This design was run with a modified .lib file in place of the original IHP SG13G2 PDK's. Gate delays, capacitances and power were changed (see the excerpt below), so these are not the results of the original IHP SG13G2. The PDK's .lef, .gds and wire RC files are unchanged.

`src/rtl/fadd_sched_pkg.sv`:
```
// rtl/fadd_sched_pkg.sv - shared constants, FSM state type and tag width helper (FADD_SCHED_RR_EN selects arbitration)
package fadd_sched_pkg;

    localparam int FP_W = 32;

    typedef enum logic [1:0] {
        IDLE = 2'd0,
        EXEC = 2'd1,
        RESP = 2'd2
    } state_t;

    // Width needed to hold a requester index; never narrower than one bit.
    function automatic int tag_w(input int n);
        return (n <= 1) ? 1 : $clog2(n);
    endfunction

endpackage

```
`src/rtl/fadd_rr_arb.sv`:
```
// rtl/fadd_rr_arb.sv - requester arbiter, round-robin under FADD_SCHED_RR_EN, fixed priority otherwise
module fadd_rr_arb #(
    parameter int NREQ = 4,
    parameter int TW   = 2
) (
    input  logic            clk,
    input  logic            rst_n,
    input  logic [NREQ-1:0] req_valid,
    input  logic            accept,
    output logic [TW-1:0]   grant,
    output logic            grant_any
);

`ifdef FADD_SCHED_RR_EN
    logic [TW-1:0] ptr;

    // Remember the last winner so the search resumes just after it.
    always_ff @(posedge clk or negedge rst_n) begin
        if (!rst_n) begin
            ptr <= TW'(NREQ - 1);
        end else if (accept) begin
            ptr <= grant;
        end
    end

    // Walk from ptr+1 around the ring; the nearest pending requester wins.
    always_comb begin
        grant     = '0;
        grant_any = |req_valid;
        for (int i = NREQ; i >= 1; i--) begin
            if (req_valid[(int'(ptr) + i) % NREQ]) begin
                grant = TW'((int'(ptr) + i) % NREQ);
            end
        end
    end
`else
    logic unused_ok;
    assign unused_ok = ^{clk, rst_n, accept};

    // Lowest pending index wins.
    always_comb begin
        grant     = '0;
        grant_any = |req_valid;
        for (int i = NREQ - 1; i >= 0; i--) begin
            if (req_valid[i]) begin
                grant = TW'(i);
            end
        end
    end
`endif

endmodule

```
`src/rtl/fadd_scheduler.sv`:
```
// rtl/fadd_scheduler.sv - shares one FP adder among NREQ requesters (FADD_SCHED_RR_EN enables round-robin)
module fadd_scheduler
    import fadd_sched_pkg::*;
#(
    parameter int NREQ = 4,
    parameter int LAT  = 1
) (
    input  logic                 clk,
    input  logic                 rst_n,
    input  logic [NREQ-1:0]      req_valid,
    input  logic [NREQ*FP_W-1:0] req_a,
    input  logic [NREQ*FP_W-1:0] req_b,
    output logic [NREQ-1:0]      req_ready,
    output logic [NREQ-1:0]      resp_valid,
    input  logic [NREQ-1:0]      resp_ready,
    output logic [FP_W-1:0]      resp_data,
    output logic                 resp_flag,
    output logic                 add_en,
    output logic [FP_W-1:0]      add_a,
    output logic [FP_W-1:0]      add_b,
    input  logic [FP_W-1:0]      add_out,
    input  logic                 add_flag,
    output logic                 busy
);

    localparam int TW = tag_w(NREQ);
    localparam int CW = $clog2(LAT + 1);

    state_t        state;
    logic [CW-1:0] cnt;
    logic [TW-1:0] tag;
    logic [TW-1:0] grant;
    logic          grant_any;
    logic          accept;

    assign accept = (state == IDLE) && grant_any;

    fadd_rr_arb #(
        .NREQ (NREQ),
        .TW   (TW)
    ) u_arb (
        .clk       (clk),
        .rst_n     (rst_n),
        .req_valid (req_valid),
        .accept    (accept),
        .grant     (grant),
        .grant_any (grant_any)
    );

    // Accept strobe is shown in the IDLE cycle itself so the requester can drop on the same edge the operands are latched.
    always_comb begin
        req_ready = '0;
        if (rst_n && accept) begin
            req_ready = NREQ'(1) << grant;
        end
    end

    // Operation sequencer: accept, hold the adder for LAT cycles, then present the result until consumed.
    always_ff @(posedge clk or negedge rst_n) begin
        if (!rst_n) begin
            state      <= IDLE;
            cnt        <= '0;
            tag        <= '0;
            add_en     <= 1'b0;
            add_a      <= '0;
            add_b      <= '0;
            resp_valid <= '0;
            resp_data  <= '0;
            resp_flag  <= 1'b0;
            busy       <= 1'b0;
        end else begin
            case (state)
                IDLE: begin
                    if (grant_any) begin
                        add_a  <= req_a[int'(grant)*FP_W +: FP_W];
                        add_b  <= req_b[int'(grant)*FP_W +: FP_W];
                        tag    <= grant;
                        cnt    <= '0;
                        add_en <= 1'b1;
                        busy   <= 1'b1;
                        state  <= EXEC;
                    end
                end
                EXEC: begin
                    cnt <= cnt + CW'(1);
                    if (cnt == CW'(LAT - 1)) begin
                        add_en     <= 1'b0;
                        resp_data  <= add_out;
                        resp_flag  <= add_flag;
                        resp_valid <= NREQ'(1) << tag;
                        state      <= RESP;
                    end
                end
                RESP: begin
                    if (resp_ready[tag]) begin
                        resp_valid <= '0;
                        busy       <= 1'b0;
                        state      <= IDLE;
                    end
                end
                default: begin
                    state <= IDLE;
                end
            endcase
        end
    end

endmodule

```
`config.mk`:
```
export PLATFORM = ihp-sg13g2
export DESIGN_NAME = fadd_scheduler
export DESIGN_NICKNAME = d
export VERILOG_FILES = /design/src/rtl/fadd_sched_pkg.sv /design/src/rtl/fadd_rr_arb.sv /design/src/rtl/fadd_scheduler.sv
export SDC_FILE = /design/constraint.sdc
export NUM_CORES = 1
export LEC_CHECK = 0
export BUFFER_PORTS_ARGS = -buffer_cell sg13g2_buf_2
export CORE_ASPECT_RATIO = 1.4
export CORE_MARGIN = 24
export CORE_UTILIZATION = 50
export CTS_CLUSTER_SIZE = 8
export DETAILED_ROUTE_END_ITERATION = 10
export GPL_ROUTABILITY_DRIVEN = 0
export LIB_FILES = /design/modified/sg13g2_stdcell_typ_1p20V_25C.lib
export PLACE_DENSITY = 0.88
export SYNTH_ARGS = -nofsm -noshare
export SYNTH_HDL_FRONTEND = slang
export SYNTH_SLANG_ARGS = --single-unit
```
`constraint.sdc`:
```
create_clock -name clk -period 2.2 [get_ports clk]
set_clock_uncertainty 0.15 [all_clocks]
set_input_delay 0 -clock clk [delete_from_list [all_inputs] [get_ports clk]]
set_output_delay 0 -clock clk [all_outputs]
set_load 0.005 [all_outputs]
```
`ihp-sg13g2_excerpts/config.mk`:
```
# From ihp-sg13g2/config.mk (excerpt)
# A value set with ?= is a default, which the design's own settings replace.
export DONT_USE_CELLS += \
sg13g2_lgcp_1 \
sg13g2_sighold \
sg13g2_slgcp_1 \
sg13g2_dfrbp_2
export CORE_MARGIN ?= 17.5
export PLACE_DENSITY ?= 0.65
export MIN_ROUTING_LAYER    ?= Metal2
export MAX_ROUTING_LAYER    ?= Metal5
```
`ihp-sg13g2_excerpts/tech.lef`:
```
# From ihp-sg13g2/lef/sg13g2_tech.lef (excerpt)
LAYER Metal1
  TYPE ROUTING ;
  DIRECTION HORIZONTAL ;
  PITCH 0.42 ;
  WIDTH 0.16 ;
END Metal1
LAYER Metal2
  TYPE ROUTING ;
  DIRECTION VERTICAL ;
  PITCH 0.48 ;
  WIDTH 0.20 ;
END Metal2
LAYER Metal3
  TYPE ROUTING ;
  DIRECTION HORIZONTAL ;
  PITCH 0.42 ;
  WIDTH 0.20 ;
END Metal3
LAYER Metal4
  TYPE ROUTING ;
  DIRECTION VERTICAL ;
  PITCH 0.48 ;
  WIDTH 0.20 ;
END Metal4
LAYER Metal5
  TYPE ROUTING ;
  DIRECTION HORIZONTAL ;
  PITCH 0.42 ;
  WIDTH 0.20 ;
END Metal5
# From ihp-sg13g2/lef/sg13g2_stdcell.lef (excerpt)
SITE CoreSite
  CLASS CORE ;
  SIZE 0.48 BY 3.78 ;
END CoreSite
```
`ihp-sg13g2_excerpts/setRC.tcl`:
```
# From ihp-sg13g2/setRC.tcl (excerpt)
# Resistance in kohm and capacitance in pF, per um of wire. Final timing uses extracted values instead.
set_layer_rc -layer Metal2 -resistance 2.53519E-03 -capacitance 1.69121E-04
set_layer_rc -layer Metal3 -resistance 1.54329E-03 -capacitance 1.82832E-04
set_layer_rc -layer Metal4 -resistance 6.31424E-04 -capacitance 1.66454E-04
set_layer_rc -layer Metal5 -resistance 6.84051E-04 -capacitance 8.57431E-05
set_wire_rc -signal -resistance 2.07259E-03 -capacitance 1.73072E-04
set_wire_rc -clock -resistance 2.48603E-03 -capacitance 1.44812E-04
```
`ihp-sg13g2_excerpts/modified/cells.lib`:
```
/* Modified .lib (not the original IHP SG13G2 values) */
/* An excerpt, not the whole library; the values are the modified ones that the flow read. Cells:
   for some kinds of gate, the type with the most total area after synthesis of run 1. It also
   covers part of the worst setup path after synthesis of run 1. Some of that path's arcs have their
   delay table, with only the index points near the path's slews and loads. Of an arc's conditions,
   only those that set its delay on the path are kept. The other tables are samples, cut to their
   first index points. Other cells, attributes and tables are omitted. */
/* /design/modified/sg13g2_stdcell_typ_1p20V_25C.lib (modified) */
library (sg13g2_stdcell_typ_1p20V_25C) {
  delay_model : table_lookup;
  capacitive_load_unit (1,pf);
  leakage_power_unit : "1pW";
  time_unit : "1ns";
  voltage_unit : "1V";
  nom_voltage : 1.2;
  power_lut_template (POWER_7x7ds1) {
    variable_1 : input_transition_time;
    variable_2 : total_output_net_capacitance;
  }
  lu_table_template (TIMING_DELAY_7x7ds1) {
    variable_1 : input_net_transition;
    variable_2 : total_output_net_capacitance;
  }
  power_lut_template (passive_POWER_7x1ds1) {
    variable_1 : input_transition_time;
  }
  cell (sg13g2_a21oi_1) {
    area : 9.072;
    cell_leakage_power : 247.27;
    pin (Y) {
      direction : "output";
      function : "!((A1*A2)+B1)";
      timing () {
        related_pin : "A1";
        timing_sense : negative_unate;
        timing_type : combinational;
        cell_rise (TIMING_DELAY_7x7ds1) {
          index_1 ("0.0186, 0.0966, 0.174");
          index_2 ("0.001, 0.0234");
          values ( \
            "0.0576995, 0.219805", \
            "0.0893568, 0.259729", \
            "0.106686, 0.293296" \
          );
        }
      }
      internal_power () {
        related_pin : "B1";
        rise_power (POWER_7x7ds1) {
          index_1 ("0.0186, 0.0966, 0.174");
          index_2 ("0.001, 0.0234");
          values ( \
            "0.00235911, 0.00282981", \
            "0.00229658, 0.00256801", \
            "0.00245858, 0.00248748" \
          );
        }
      }
    }
    pin (A1) {
      direction : "input";
      capacitance : 0.00295364;
    }
    pin (A2) {
      direction : "input";
      capacitance : 0.0029885;
    }
    pin (B1) {
      direction : "input";
      capacitance : 0.00282072;
    }
  }
  cell (sg13g2_and2_1) {
    area : 9.072;
    cell_leakage_power : 213.296;
    pin (X) {
      direction : "output";
      function : "(A*B)";
      timing () {
        related_pin : "B";
        timing_sense : positive_unate;
        timing_type : combinational;
        cell_rise (TIMING_DELAY_7x7ds1) {
          index_1 ("0.0186, 0.0966");
          index_2 ("0.001, 0.0234, 0.039");
          values ( \
            "0.073699, 0.145295, 0.190629", \
            "0.105853, 0.178271, 0.223662" \
          );
        }
      }
    }
    pin (A) {
      direction : "input";
      capacitance : 0.00287309;
    }
    pin (B) {
      direction : "input";
      capacitance : 0.00286582;
    }
  }
  cell (sg13g2_buf_4) {
    area : 14.5152;
    pin (X) {
      direction : "output";
      function : "A";
      timing () {
        related_pin : "A";
        timing_sense : positive_unate;
        timing_type : combinational;
        cell_rise (TIMING_DELAY_7x7ds1) {
          index_1 ("0.0186, 0.0966");
          index_2 ("0.001, 0.0936");
          values ( \
            "0.0878697, 0.181625", \
            "0.139577, 0.234799" \
          );
        }
      }
    }
    pin (A) {
      direction : "input";
      capacitance : 0.00403534;
    }
  }
  cell (sg13g2_buf_8) {
    area : 23.5872;
    cell_leakage_power : 1572.41;
    pin (X) {
      direction : "output";
      function : "A";
      timing () {
        related_pin : "A";
        timing_sense : positive_unate;
        timing_type : combinational;
        cell_rise (TIMING_DELAY_7x7ds1) {
          index_1 ("0.0186, 0.0966, 0.174, 0.3294");
          index_2 ("0.001, 0.1872");
          values ( \
            "0.0692793, 0.159602", \
            "0.116161, 0.207942", \
            "0.146662, 0.240877", \
            "0.190767, 0.290516" \
          );
        }
      }
    }
    pin (A) {
      direction : "input";
      capacitance : 0.0093367;
    }
  }
  cell (sg13g2_dfrbpq_1) {
    area : 48.9888;
    cell_leakage_power : 750.459;
    pin (Q) {
      direction : "output";
      function : "IQ";
      timing () {
        related_pin : "CLK";
        timing_sense : non_unate;
        timing_type : rising_edge;
        cell_fall (TIMING_DELAY_7x7ds1) {
          index_1 ("0.0186, 0.0966, 0.174");
          index_2 ("0.001, 0.0234");
          values ( \
            "0.118799, 0.161021", \
            "0.147758, 0.190077", \
            "0.167226, 0.209522" \
          );
        }
      }
    }
    pin (CLK) {
      direction : "input";
      capacitance : 0.00271429;
      internal_power () {
        rise_power (passive_POWER_7x1ds1) {
          index_1 ("0.0186, 0.0966");
          values ( \
            "0.0162388, 0.0156709" \
          );
        }
      }
    }
    pin (D) {
      direction : "input";
      capacitance : 0.00139123;
    }
    pin (RESET_B) {
      direction : "input";
      capacitance : 0.00498493;
    }
    ff (IQ,IQN) {
      clear : "RESET_B'";
      clocked_on : "CLK";
      next_state : "D";
    }
  }
  cell (sg13g2_inv_1) {
    area : 5.4432;
    cell_leakage_power : 126.006;
    pin (Y) {
      direction : "output";
      function : "!(A)";
      timing () {
        related_pin : "A";
        timing_sense : negative_unate;
        timing_type : combinational;
        cell_rise (TIMING_DELAY_7x7ds1) {
          index_1 ("0.0186, 0.0966, 0.174");
          index_2 ("0.001, 0.0234");
          values ( \
            "0.0195365, 0.0806521", \
            "0.0378417, 0.12101", \
            "0.0469863, 0.152978" \
          );
        }
      }
    }
    pin (A) {
      direction : "input";
      capacitance : 0.0031542;
    }
  }
  cell (sg13g2_mux2_1) {
    area : 18.144;
    cell_leakage_power : 332.558;
    pin (X) {
      direction : "output";
      function : "(!S*A0)+(S*A1)";
      timing () {
        related_pin : "S";
        timing_sense : negative_unate;
        timing_type : combinational;
        when : "(A0 * !A1)";
        cell_fall (TIMING_DELAY_7x7ds1) {
          index_1 ("0.0186, 0.0966");
          index_2 ("0.001, 0.0234");
          values ( \
            "0.191278, 0.282464", \
            "0.237349, 0.328436" \
          );
        }
      }
      internal_power () {
        related_pin : "S";
        rise_power (POWER_7x7ds1) {
          index_1 ("0.0186, 0.0966");
          index_2 ("0.001, 0.0234");
          values ( \
            "0.0133429, 0.0139023", \
            "0.0132086, 0.0137397" \
          );
        }
      }
    }
    pin (A0) {
      direction : "input";
      capacitance : 0.00372594;
    }
    pin (A1) {
      direction : "input";
      capacitance : 0.00386538;
    }
    pin (S) {
      direction : "input";
      capacitance : 0.00676742;
    }
  }
  cell (sg13g2_nand2_1) {
    area : 7.2576;
    cell_leakage_power : 157.616;
    pin (Y) {
      direction : "output";
      function : "!(A*B)";
      timing () {
        related_pin : "A";
        timing_sense : negative_unate;
        timing_type : combinational;
        cell_rise (TIMING_DELAY_7x7ds1) {
          index_1 ("0.0186, 0.0966");
          index_2 ("0.001, 0.0234, 0.039");
          values ( \
            "0.0186288, 0.0712254, 0.106679", \
            "0.0358386, 0.106201, 0.142919" \
          );
        }
      }
    }
    pin (A) {
      direction : "input";
      capacitance : 0.00360741;
    }
    pin (B) {
      direction : "input";
      capacitance : 0.00372265;
    }
  }
  cell (sg13g2_nor2_1) {
    area : 7.2576;
    cell_leakage_power : 160.872;
    pin (Y) {
      direction : "output";
      function : "!(A+B)";
      timing () {
        related_pin : "A";
        timing_sense : negative_unate;
        timing_type : combinational;
        cell_rise (TIMING_DELAY_7x7ds1) {
          index_1 ("0.0186, 0.0966, 0.174");
          index_2 ("0.001, 0.0234");
          values ( \
            "0.0335583, 0.138334", \
            "0.0524885, 0.163232", \
            "0.0627744, 0.184957" \
          );
        }
      }
    }
    pin (A) {
      direction : "input";
      capacitance : 0.00301027;
    }
    pin (B) {
      direction : "input";
      capacitance : 0.00288987;
    }
  }
  cell (sg13g2_o21ai_1) {
    area : 9.072;
    cell_leakage_power : 239.35;
    pin (Y) {
      direction : "output";
      function : "!((A1+A2)*B1)";
      timing () {
        related_pin : "A1";
        timing_sense : negative_unate;
        timing_type : combinational;
        cell_rise (TIMING_DELAY_7x7ds1) {
          index_1 ("0.0186, 0.0966, 0.174");
          index_2 ("0.001, 0.0234, 0.039");
          values ( \
            "0.0842203, 0.28177, 0.41704", \
            "0.120139, 0.3226, 0.458227", \
            "0.143494, 0.357544, 0.493667" \
          );
        }
      }
    }
    pin (A1) {
      direction : "input";
      capacitance : 0.00340527;
    }
    pin (A2) {
      direction : "input";
      capacitance : 0.00337401;
    }
    pin (B1) {
      direction : "input";
      capacitance : 0.00324173;
    }
  }
  cell (sg13g2_or2_1) {
    area : 9.072;
    cell_leakage_power : 204.513;
    pin (X) {
      direction : "output";
      function : "(A+B)";
      timing () {
        related_pin : "A";
        timing_sense : positive_unate;
        timing_type : combinational;
        cell_rise (TIMING_DELAY_7x7ds1) {
          index_1 ("0.0186, 0.0966");
          index_2 ("0.001, 0.0234");
          values ( \
            "0.0501664, 0.108883", \
            "0.0832421, 0.142425" \
          );
        }
      }
    }
    pin (A) {
      direction : "input";
      capacitance : 0.00323406;
    }
    pin (B) {
      direction : "input";
      capacitance : 0.00300923;
    }
  }
}
```
The following results are with the modified .lib, not the original.
Word-level counts from Yosys, hierarchy flattened
Index checks and enable logic that the tools add are counted.
{"block": "totals", "regBits": 108, "input_bits": 299}
{"block": "op_classes", "n_addsub": 1, "order_cmp": 1, "n_eq_ne": 5, "shift": 4, "mux": 21, "bitwise_logic": 1, "n_reduce_logical": 14}
{"op": "128-bit by 8-bit indexed part select with 32-bit output", "count": 2}
{"op": "2-bit two-way mux", "count": 7}
{"op": "4-bit two-way mux", "count": 3}
{"op": "3-bit AND reduction", "count": 4}
{"op": "4-bit one-hot mux with 2 select lines", "count": 1}
{"op": "1-bit by 2-bit << shifter with 4-bit output (first input constant)", "count": 2}
{"op": "2-bit inequality test (second input constant)", "count": 3}
{"op": "1-bit one-hot mux with 2 select lines", "count": 3}
{"op": "2-bit one-hot mux with 3 select lines", "count": 1}
{"op": "2-bit AND reduction", "count": 3}
{"op": "2-bit nonzero test", "count": 3}
{"op": "1-bit two-way mux", "count": 5}
{"op": "4-bit OR reduction", "count": 1}
{"op": "2-bit by 3-bit < comparator with 1-bit output (second input constant)", "count": 1}
{"op": "1-bit binary-select mux with 2-bit select", "count": 1}
{"op": "2-bit by 1-bit equality test with 1-bit output (second input constant)", "count": 1}
{"op": "2-bit equality test (second input constant)", "count": 1}
{"op": "1-bit logical AND", "count": 2}
{"op": "2-bit zero test", "count": 1}
{"op": "1-bit adder (second input constant)", "count": 1}
{"op": "1-bit inverter", "count": 1}

Depth between registers and ports, before layout
Gate-level depths: netlist of run 1.
{"block": "logic_depth", "ltp_word": 6, "mapped_depth": 7}

By module
A second synthesis of run 1 with hierarchy kept.
{"block": "hier_totals", "cells_unflattened": 362, "hier_area_um2": 11009.6}
{"mod": "fadd_scheduler", "instances": 1, "cells_per_inst": 356, "area_per_inst_um2": 10951.6, "seq_area_each_um2": 5290.8}
{"mod": "fadd_rr_arb", "instances": 1, "cells_per_inst": 6, "area_per_inst_um2": 58.1, "seq_area_each_um2": 0.0}

Worst setup path before layout of run 1
No wires, ideal clock.
{"block": "synth_path", "kind": "register -> register", "startpoint": "reg state[1]", "endpoint": "reg resp_data[10]", "t_arrival_ns": 0.836, "setup_slack_ns": 1.117, "stages_incl_launch_ff": 6, "path_buffers": 2, "path_cell_list": "dfrbpq_1 nor2_1 and2_1 buf_4 buf_8 mux2_1"}
{"block": "synth_between", "elab_chain_cells": 2}
{"element": "start, declared", "line": "fadd_scheduler.sv:29", "source": "state_t state;"}
{"element": "start signal, assigned", "line": "fadd_scheduler.sv:61", "source": "state <= IDLE;"}
{"element": "start signal, assigned", "line": "fadd_scheduler.sv:81", "source": "state <= EXEC;"}
{"element": "start signal, assigned", "line": "fadd_scheduler.sv:91", "source": "state <= RESP;"}
{"element": "2-bit by 1-bit equality test with 1-bit output", "line": "fadd_scheduler.sv:72", "source": "case (state)"}
{"element": "2-bit AND reduction (no line)"}
{"element": "end signal, assigned", "line": "fadd_scheduler.sv:88", "source": "resp_data <= add_out;"}
{"element": "end, declared", "line": "fadd_scheduler.sv:16", "source": "output logic [FP_W-1:0] resp_data,"}
No other way between the ends.
A chain may end at the register's enable or synchronous reset.

Worst setup path in the final report of run 1
{"block": "layout_path", "startpoint": "in req_valid[1]", "endpoint": "reg add_a[6]"}
{"block": "layout_between", "elab_chain_cells": 3, "elab_cells_between_ends": 5, "cone_classes": "1 x shift; 2 x mux; 2 x reduce/logical"}
{"element": "start, declared", "line": "fadd_scheduler.sv:10", "source": "input logic [NREQ-1:0] req_valid,"}
{"element": "2-bit two-way mux (2 in series)", "line": "fadd_rr_arb.sv:45", "source": "if (req_valid[i]) begin"}
{"element": "128-bit by 8-bit indexed part select with 32-bit output", "line": "fadd_scheduler.sv:75", "source": "add_a <= req_a[int'(grant)*FP_W +: FP_W];"}
{"element": "end signal, assigned", "line": "fadd_scheduler.sv:75"}
{"element": "end, declared", "line": "fadd_scheduler.sv:19", "source": "output logic [FP_W-1:0] add_a,"}
Parallel ways exist; a longest one is shown, timed or not.

Use of the excerpt's cells after synthesis of run 1
{"cell_type": "dfrbpq_1", "count": 108, "area_um2": 5290.8}
{"cell_type": "a21oi_1", "count": 97, "area_um2": 880.0}
{"cell_type": "mux2_1", "count": 35, "area_um2": 635.0}
{"cell_type": "buf_8", "count": 23, "area_um2": 542.5}
{"cell_type": "nand2_1", "count": 69, "area_um2": 500.8}
{"cell_type": "o21ai_1", "count": 45, "area_um2": 408.2}
{"cell_type": "nor2_1", "count": 37, "area_um2": 268.5}
{"cell_type": "inv_1", "count": 46, "area_um2": 250.4}
{"cell_type": "buf_4", "count": 15, "area_um2": 217.7}
{"cell_type": "or2_1", "count": 3, "area_um2": 27.2}
{"cell_type": "and2_1", "count": 1, "area_um2": 9.1}
{"cell_type": "other types (14)", "count": 216, "area_um2": 2415.8}
{"cell_type": "total", "count": 695, "area_um2": 11446.1}

Slew, load and delay along the worst setup path after synthesis of run 1
No wires, ideal clock.
{"block": "synth_launch", "kind": "register -> register", "launch_clock_arrival_ns": 0.0000}
{"cell_type": "dfrbpq_1", "arc": "CLK -> Q", "edges": "rise -> fall", "input_transition_ns": 0.0000, "fanout": 4, "output_load_pF": 0.0140, "cell_delay_ns": 0.1365, "out_arrival_ns": 0.1365}
{"cell_type": "nor2_1", "arc": "A -> Y", "edges": "fall -> rise", "input_transition_ns": 0.0400, "fanout": 2, "output_load_pF": 0.0059, "cell_delay_ns": 0.0620, "out_arrival_ns": 0.1985}
{"cell_type": "and2_1", "arc": "B -> X", "edges": "rise -> rise", "input_transition_ns": 0.0563, "fanout": 1, "output_load_pF": 0.0042, "cell_delay_ns": 0.0996, "out_arrival_ns": 0.2980}
{"cell_type": "buf_4", "arc": "A -> X", "edges": "rise -> rise", "input_transition_ns": 0.0332, "fanout": 9, "output_load_pF": 0.0694, "cell_delay_ns": 0.1670, "out_arrival_ns": 0.4651}
{"cell_type": "buf_8", "arc": "A -> X", "edges": "rise -> rise", "input_transition_ns": 0.1045, "fanout": 10, "output_load_pF": 0.0683, "cell_delay_ns": 0.1526, "out_arrival_ns": 0.6176}
{"cell_type": "mux2_1", "arc": "S -> X", "edges": "rise -> fall", "input_transition_ns": 0.0619, "fanout": 1, "output_load_pF": 0.0014, "cell_delay_ns": 0.2185, "out_arrival_ns": 0.8361}
{"block": "synth_capture", "t_arrival_ns": 0.8361, "required_time_ns": 1.9531, "setup_slack_ns": 1.1170}

The following results are with the modified .lib, not the original.
==> results of run 1 <==
how the worst max path moves through the flow:
| stage | end |
|---|---|
| 2_1_floorplan | resp_data[10] |
| 3_3_place_gp | add_b[30] |
| 3_5_place_dp | add_a[14] |
| 4_1_cts | resp_valid[0] |
| 5_1_grt | add_a[4] |
| 6_report | add_a[6] |
cells in the final DEF (no fill, tap or decap), drive strengths merged, types with 2 or more instances in the layout:
master and n:
buf 537, dlygate4sd3 209, dfrbpq 108, a21oi 97, a22oi 73, nand2 69, inv 46, o21ai 45
nand2b 43, nor2 39, mux2 35, a221oi 31, nand3b 30, or2 3, nor2b 3, nor3 2
a21o 2
flip-flops by register name, indices dropped and copies added (netlist names):
name,flops
resp_flag,1
resp_data,32
add_a,32
busy,1
add_b,32
tag,2
state,2
cnt,1
add_en,1
resp_valid,4
metrics by stage:
| step | instance area [µm²] | hold slack [ns] | power [mW] | worst slack [ns] |
|---|---|---|---|---|
| after detailed placement | 14940 | 0.06877 | 9.325 | 0.5981 |
| after floorplan | 11450 | -0.08039 | 8.013 | 1.117 |
| after CTS | 19150 | 0.09684 | 11.98 | 0.09326 |
| after global routing | 19160 | 0.1183 | 12.73 | 0.01974 |
| after global placement | 14940 | 0.06717 | 9.196 | 0.6700 |
| final | 19160 | 0.1010 | 12.37 | 0.1090 |
Yosys cell counts:
cell type and instances:
and2_1 1, buf_8 23, a21o_1 2, a22oi_1 73, nor2_2 2, nand3_1 1, buf_1 9, o21ai_1 45
inv_1 46, nor2_1 37, a21oi_1 97, buf_16 1, nor2b_1 3, buf_4 15, nor3_1 2, or2_1 3
a221oi_1 31, nor4_2 1, dfrbpq_1 108, buf_2 18, nand2b_1 42, nand3b_1 30, mux2_1 35, nand2_1 69
nand2b_2 1
critical path, delay by kind of cell:
| kind | cells | cell delay (ns) |
|---|---|---|
| buffers and inverters | 6 | 1.60 |
| and+or+nand+nor | 2 | 0.39 |
| AOI/OAI and AO/OA | 2 | 0.27 |
power groups by stage:
| stage | Sequential [mW] | Clock, mW | Combinational, mW |
|---|---|---|---|
| after floorplan | 6.22 | 0 | 1.80 |
| after global placement | 6.25 | 0 | 2.95 |
| after detailed placement | 6.29 | 0 | 3.03 |
| after CTS | 6.26 | 1.82 | 3.89 |
| after global routing | 6.39 | 1.91 | 4.43 |
| final | 6.34 | 1.84 | 4.19 |
what timing repair did:
action,4_1_cts,5_1_grt
hold buffers,210,0
resized for setup,0,7
endpoints found under the setup margin,0,14
endpoints found under the hold margin,117,0
cells by family (layout without fill, tap and decap cells):
logic type	after synthesis	count (layout)	synth area share, %
AO/OA/AOI/OAI	248	248	22.33
AND/OR/NAND/NOR	192	192	14.68
buffers and inverters	112	793	11.22
flip-flops	108	108	46.22
multiplexers	35	35	5.548
final cells by class:
class                      instances  area share, %
timing repair buffer             726          41.55
sequential                       108          27.61
multi-input combinational        475          25.43
clock buffer                      21          4.100
inverter                          46          1.307
routing by layer:
| layer | share of wire, % | up-vias | global-route usage, % |
|---|---|---|---|
| Metal2 | 48 | 4468 | 46.10 |
| Metal1 | - | 3913 | - |
| Metal3 | 39 | 806 | 22.84 |
| Metal5 | 0.093 | - | 0 |
| Metal4 | 13 | 12 | 3.949 |
==> impl_metrics.toml, run 1 <==
[layout]
multi_input_area_um2 = 4873
final_core_util_pct = 86.32
syn2layout_area_growth_pct = 67.39
fillCellCount = 646
nets = 1673
antenna_cells = 0
layout-drive-gt1-share_pct = 32.12
area.sequential_um2 = 5291
fin_cells = 1376

[worst_setup_path]
critPathLaunch = "req_valid[1]"
reg2reg_to = "add_a[6]"
crit_type = "primary input to flip-flop"
start_kind = "primary input"
end_kind = "flip-flop"
crit_path_max_fanout = 8
crit_path_top_delay_cell = "dlygate4sd3_1"
crit_arrival_ns = 2.26
cpPeakStageDelay_ns = 0.52
crit_chain = "buf_2 > dlygate4sd3_1 > nor4_2 > nand2b_1 > buf_8 > buf_1 > buf_1 > a21oi_1 > a22oi_1 > dlygate4sd3_1"
reg2reg_slack_ns = 0.12
cp_data_required_time_ns = 2.37
rr_worst_depth = 8
worstReg2RegStart = "state[0]"

[clocking]
cts_buffers = 17
clock_latency_ns = 0.40
root_buffer = "buf_8"
clock-sinks = 108
cts_max_path_buffers = 2
clkTransAtPathRegs_ns = 0.04
post_cts.repair.setup_buffers = 0
cts_htree_levels = 4
cts_tree = "built"

[floorplan]
coreArea_um2 = 22200
rows = 46
die_area_um2 = 39930
initial_core_util_pct = 51.57
die_w_um = 175.9
fp.dieH_um = 227.0
pin_count = 406
nWellTaps = 0

[sta]
fmax_mhz = 478.2
fin_setup_tns_ns = 0
final_max_slew_viol_count = 0
worst_slew_pin_slew_ns = 0.3990
setup_violations = 0
finalCritPeriodShare_pct = 95.05
relSlewSlack_pct = 84.09
rsz0062_at_grt = "no"
final_hold_viol_count = 0
drv_fanout = 1
finalCriticalPeriod_ns = 2.091

[detailed_routing]
first_pass_iters = 5
vias_per_cell = 6.685
wl_metal3_mm = 20.63
drt_wl_total_mm = 52.97
wl_per_cell_um = 38.49
route.detailed.drc = 0
dr.first_iter.drc_count = 931
ant_nets = 0
detailroute.via_count = 9199
wl_metal2_mm = 25.56
route.metal4.wl_mm = 6.729

[synthesis]
yosysWarnings = 1
ys_types = 25
ys_seq_area_share_pct = 46.22
yosysTopAreaCellShare_pct = 46.22
synthesis.nets = 994
syn-mean-instance-area_um2 = 16.47
synth_area_um2 = 11450
postSynthCellCount = 695
synth_seq_cells = 108
synth_area_leaders = "dfrbpq_1 46%, a21oi_1 7.7%, a22oi_1 6.9%, mux2_1 5.5%, buf_8 4.7%"
synth_top_area_cell = "dfrbpq_1"

[power_and_ir_drop]
p_leak_nw = 848.0
p_sw_share_pct = 23.09
peakVddDrop_mv = 15.82
clkPwrFrac_pct = 14.9
intPower_mw = 9.513
power_frac_comb_pct = 33.9
power_switching_mw = 2.857
power.share.sequential_pct = 51.2
p_per_area_nw_per_um2 = 645.5

[global_routing]
grt_pass1_wl_mm = 74.38
antenna_found_initial = 0
grt.overflow.total = 0
grt_pass1_vias = 8614
grt_max_degree = 17
grt_use_total_pct = 17.43

[status]
status = "complete, but fails checks"
violations = "max-fanout violations"

[hold_path]
hold_end = "add_a[31]"
hold_depth = 2
hold_start = "add_a[31]"
hp-class = "flip-flop to flip-flop"

[placement]
dp.cells = 1145
port_buffers = 405
dp_hpwl_mm = 33.85

[run]
max-cap-violations = 0
(Power assumes the default switching activity.)
==> inputs of run 2 (changes only) <==
--- a/config.mk
+++ b/config.mk
@@ -5,15 +5,16 @@
 export SDC_FILE = /design/constraint.sdc
 export NUM_CORES = 1
 export LEC_CHECK = 0
-export BUFFER_PORTS_ARGS = -buffer_cell sg13g2_buf_2
 export CORE_ASPECT_RATIO = 1.4
 export CORE_MARGIN = 24
-export CORE_UTILIZATION = 50
+export CORE_UTILIZATION = 60
 export CTS_CLUSTER_SIZE = 8
 export DETAILED_ROUTE_END_ITERATION = 10
+export DONT_BUFFER_PORTS = 1
 export GPL_ROUTABILITY_DRIVEN = 0
 export LIB_FILES = /design/modified/sg13g2_stdcell_typ_1p20V_25C.lib
-export PLACE_DENSITY = 0.88
+export PLACE_DENSITY = 0.79
 export SYNTH_ARGS = -nofsm -noshare
 export SYNTH_HDL_FRONTEND = slang
 export SYNTH_SLANG_ARGS = --single-unit
+export TNS_END_PERCENT = 100
The following results are with the modified .lib, not the original.
==> impl_metrics.toml, run 2 (synthesis results as in run 1) <==
[run]
max-cap-violations = 0

[hold_path]
hp-class = "primary input to flip-flop"
hold_start = "req_b[126]"
hold_depth = 4
hold_end = "add_b[30]"

[floorplan]
initial_core_util_pct = 61.83
coreArea_um2 = 18520
fp.dieH_um = 211.4
nWellTaps = 0
die_w_um = 164.7
die_area_um2 = 34830
rows = 42
pin_count = 406

[placement]
dp.cells = 685
port_buffers = 0
dp_hpwl_mm = 26.40
place_ws_ns = 0.6540

[global_routing]
grt_use_total_pct = 14.16
grt.overflow.total = 0
antenna_found_initial = 1
grt_pass1_wl_mm = 53.29
grt_pass1_vias = 6103
grt_max_degree = 133

[status]
status = "complete, but fails checks"
violations = "negative hold slack, max-fanout violations, negative setup slack"

[worst_setup_path]
crit_buf_inv = 5
end_kind = "flip-flop"
crit_arrival_ns = 2.43
cpMostUsedCell = "buf_1"
crit_chain = "dlygate4sd3_1 > buf_1 > buf_1 > nand2b_2 > buf_1 > o21ai_1 > dlygate4sd3_1 > a21oi_1 > a22oi_1"
worstReg2RegStart = "tag[0]"
cpPeakStageDelay_ns = 0.54
critical-path-top-delay-family = "buffers and inverters"
rr_worst_depth = 6
cp_data_required_time_ns = 2.33
reg2reg_slack_ns = -0.03
crit_type = "primary input to flip-flop"
crit_path_top_delay_cell = "dlygate4sd3_1"
start_kind = "primary input"
crit_path_max_fanout = 8
reg2reg_to = "resp_valid[3]"

[detailed_routing]
wl_metal3_mm = 21.83
drt_wl_total_mm = 52.91
dr.first_iter.drc_count = 1377
detailroute.via_count = 8385
ant_nets = 0
route.metal4.wl_mm = 9.220
first_pass_iters = 5
wl_metal2_mm = 21.43
route.detailed.drc = 0
wl_per_cell_um = 51.17
vias_per_cell = 8.109

[sta]
fin_ws_ns = -0.1028
fin_hold_ws_ns = -0.2103
relSlewSlack_pct = 83.57
fmax_mhz = 434.3
finalCriticalPeriod_ns = 2.303
finalCritPeriodShare_pct = 104.7
final_max_slew_viol_count = 0
setup_violations = 6
final_hold_viol_count = 32
worst_slew_pin_slew_ns = 0.4119
drv_fanout = 2

[power_and_ir_drop]
p_per_area_nw_per_um2 = 659.8
p_leak_nw = 665.9
p_total_mw = 11.17
peakVddDrop_mv = 11.92

[layout]
final_common_cell = "dlygate4sd3_1"
nets = 1330
layout-drive-gt1-share_pct = 3.485
fin_cells = 1034
final_cell_mix = "315 x dlygate4sd3_1, 108 x dfrbpq_1, 97 x a21oi_1, 73 x a22oi_1, 69 x nand2_1"
reg.largest.list = "add_a (32), add_b (32), resp_data (32)"
syn2layout_area_growth_pct = 47.80

[clocking]
post_cts.repair.setup_buffers = 0
cts_max_path_buffers = 2
cts_tree = "built"
clock_latency_ns = 0.40
clock-sinks = 108
clkTransAtPathRegs_ns = 0.04
root_buffer = "buf_8"
cts_htree_levels = 4
cts_buffers = 17
[run 2: cell count changes in the layout (fill, tap and decap cells not counted)]
cell,delta
dlygate4sd3_1,+106
dlygate4sd2_1,-1
buf_16,+1
nor2_1,-1
buf_8,-1
nor2_2,+1
buf_2,-407
antennanp,+1
buf_1,-41
[run 2: tightest hold or removal path, stage by stage]
cell and delay, ns:
nand2b_1 0.02, o21ai_1 0.07, a21oi_1 0.13, a22oi_1 0.08
[run 2: layout make-up]
class,instances,area (µm²)
Clock buffer,21,785.6
Fill cell,369,1597
Inverter,46,250.4
Timing Repair Buffer,383,5712
Multi-Input combinational cell,475,4877
Antenna cell,1,5.443
Sequential cell,108,5291
[run 2: how the worst max path moves through the flow]
| stage | cells after the start | start | slack (ns) | to |
|---|---|---|---|---|
| floorplan | 5 | state[1] | 1.12 | resp_data[10] |
| global placement | 7 | req_valid[1] | 0.74 | add_a[2] |
| detailed placement | 7 | req_valid[1] | 0.65 | add_a[7] |
| CTS | 7 | req_valid[2] | 0.01 | add_b[15] |
| global route | 9 | req_valid[2] | -0.12 | add_b[24] |
| finish | 9 | req_valid[2] | -0.10 | add_b[24] |
[run 2: repair_timing]
item	in CTS	in global routing
endpoints found under the setup margin	0	21
gates resized for setup	0	7
hold buffers	142	174
hold endpoints to repair	217	168
[run 2: power breakdown]
part | internal (mW) | total (mW) | switching, mW
Combinational | 1.42 | 2.71 | 1.30
Clock | 1.20 | 1.84 | 0.634
Sequential | 5.88 | 6.61 | 0.734
[run 2: through the flow]
step	setup TNS, ns	util [%]	instance area (µm²)
after global placement	0	58.57	10850
after CTS	0	75.34	13950
final	-0.2671	91.38	16920
after detailed placement	0	58.57	10850
after floorplan	0	-	11450
after global routing	-0.3875	91.38	16920
[run 2: metal layers]
metal	up-vias	share of wire (%)	track usage, %
Metal5	-	0.81	0
Metal4	60	17	0.8141
Metal3	1074	41	22.53
Metal2	4020	40	34.49
Metal1	3231	-	-
==> inputs of run 3 (changes only) <==
==> constraint.sdc (replaced) <==
create_clock -name clk -period 2.3 [get_ports clk]
set_clock_uncertainty 0.15 [all_clocks]
set_input_delay 0 -clock clk [delete_from_list [all_inputs] [get_ports clk]]
set_output_delay 0 -clock clk [all_outputs]
set_load 0.005 [all_outputs]
The following results are with the modified .lib, not the original.
==> impl_metrics.toml, run 3 (synthesis results as in run 1) <==
[global_routing]
grt_use_total_pct = 14.60
grt_pass1_vias = 6232
grt_pass1_wl_mm = 54.83
grt.overflow.total = 0
grt_max_degree = 133
antenna_found_initial = 0

[clocking]
clock-sinks = 108
clkTransAtPathRegs_ns = 0.04
clock_latency_ns = 0.39
cts_buffers = 17
cts_tree = "built"
post_cts.repair.setup_buffers = 0
cts_htree_levels = 4
root_buffer = "buf_8"
cts_max_path_buffers = 2

[power_and_ir_drop]
p_leak_nw = 668.6
p_per_area_nw_per_um2 = 634.3
p_total_mw = 10.68
peakVddDrop_mv = 15.52

[run]
max-cap-violations = 0

[sta]
drv_fanout = 2
worst_slew_pin_slew_ns = 0.4019
fin_ws_ns = -0.1019
relSlewSlack_pct = 83.97
final_max_slew_viol_count = 0
final_hold_viol_count = 25
fin_hold_ws_ns = -0.2323
fmax_mhz = 416.3
finalCritPeriodShare_pct = 104.4
setup_violations = 9
finalCriticalPeriod_ns = 2.402

[floorplan]
rows = 42
die_w_um = 164.7
coreArea_um2 = 18520
die_area_um2 = 34830
pin_count = 406
fp.dieH_um = 211.4
nWellTaps = 0
initial_core_util_pct = 61.83

[layout]
nets = 1323
reg.largest.list = "add_a (32), add_b (32), resp_data (32)"
final_common_cell = "dlygate4sd3_1"
antenna_cells = 0
syn2layout_area_growth_pct = 47.02
fillCellCount = 388
layout-drive-gt1-share_pct = 2.827
final_cell_mix = "312 x dlygate4sd3_1, 108 x dfrbpq_1, 97 x a21oi_1, 73 x a22oi_1, 69 x nand2_1"
design_area_um2 = 16830
final_core_util_pct = 90.90

[worst_setup_path]
start_kind = "primary input"
crit_chain = "dlygate4sd3_1 > buf_1 > buf_1 > or2_1 > buf_8 > buf_1 > a22oi_1 > a22oi_1 > dlygate4sd3_1"
crit_type = "primary input to flip-flop"
cp_data_required_time_ns = 2.44
cp.depth = 9
crit_arrival_ns = 2.55
cpPeakStageDelay_ns = 0.52
critical-path-top-delay-family = "buffers and inverters"
end_kind = "flip-flop"
rr_worst_depth = 6
cpMostUsedCell = "buf_1"
crit_buf_inv = 6
crit_path_top_delay_cell = "dlygate4sd3_1"
crit_path_max_fanout = 8

[detailed_routing]
route.detailed.drc = 0
vias_per_cell = 8.025
wl_per_cell_um = 50.31
detailroute.via_count = 8234
dr.first_iter.drc_count = 1159
first_pass_iters = 5
ant_nets = 0
drt_wl_total_mm = 51.62

[hold_path]
hp-class = "primary input to flip-flop"
hold_depth = 4

[placement]
port_buffers = 0
dp_hpwl_mm = 26.46
place_ws_ns = 0.6861
dpl-instance-area_um2 = 10830

[status]
violations = "negative hold slack, max-fanout violations, negative setup slack"
status = "complete, but fails checks"
## run 3: changes by cell type in the layout (fill, tap and decap cells not counted), sizes merged
| cell | change |
|---|---|
| dlygate4sd3 | -3 |
| buf | -4 |
| antennanp | -1 |
## run 3: power breakdown
group | total, mW | switching, mW | internal [mW]
registers | 6.32 | 0.700 | 5.62
clock network | 1.75 | 0.601 | 1.15
logic | 2.60 | 1.24 | 1.37
## run 3: path summary, 6_finish.rpt
kind / start / to / slack, ns
worst max-delay path: req_valid[0] / add_a[8] / -0.10
worst min-delay path: req_b[59] / add_b[27] / -0.23
worst max register to register: tag[0] / resp_valid[0] / 0.14
worst min register to register: add_a[17] / add_a[17] / 0.13
max in group asynchronous: rst_n / add_a[14] / 1.54
min in group asynchronous: rst_n / add_b[21] / 0.37
## run 3: stage by stage
stage | instances | setup TNS, ns
after floorplan | 695 | 0
after global placement | 681 | 0
after detailed placement | 681 | 0
after CTS | 843 | 0
after global routing | 1026 | -0.7740
final | 1026 | -0.4253
## run 3: layout make-up
cell class | instances | area, µm² | area share (%)
timing repair buffer | 376 | 5632 | 33.46
sequential | 108 | 5291 | 31.43
multi-input combinational | 475 | 4873 | 28.95
clock buffer | 21 | 785.6 | 4.667
inverter | 46 | 250.4 | 1.488
## run 3: per-layer routing
metal   up-vias  wire [µm]  share of wire (%)  global-route usage, %
Metal4       58       8005                 16                  1.119
Metal3     1006      21670                 42                  23.27
Metal5        -        362               0.70                      0
Metal2     3955      21570                 42                  35.21
Metal1     3215          -                  -                      -
## run 3: timing repair
item	in CTS	in global routing
hold buffers	141	172
endpoints found under the hold margin	217	172
resized for setup	0	0
## run 3: worst reg2reg max path, delay by kind of cell, from the launching register on
kind	cells	stage delay [ns]
buffers and inverters	2	1.07
multiplexers	1	0.27
flip-flops	1	0.22
AO/OA/AOI/OAI	1	0.19
AND/OR/NAND/NOR	2	0.14
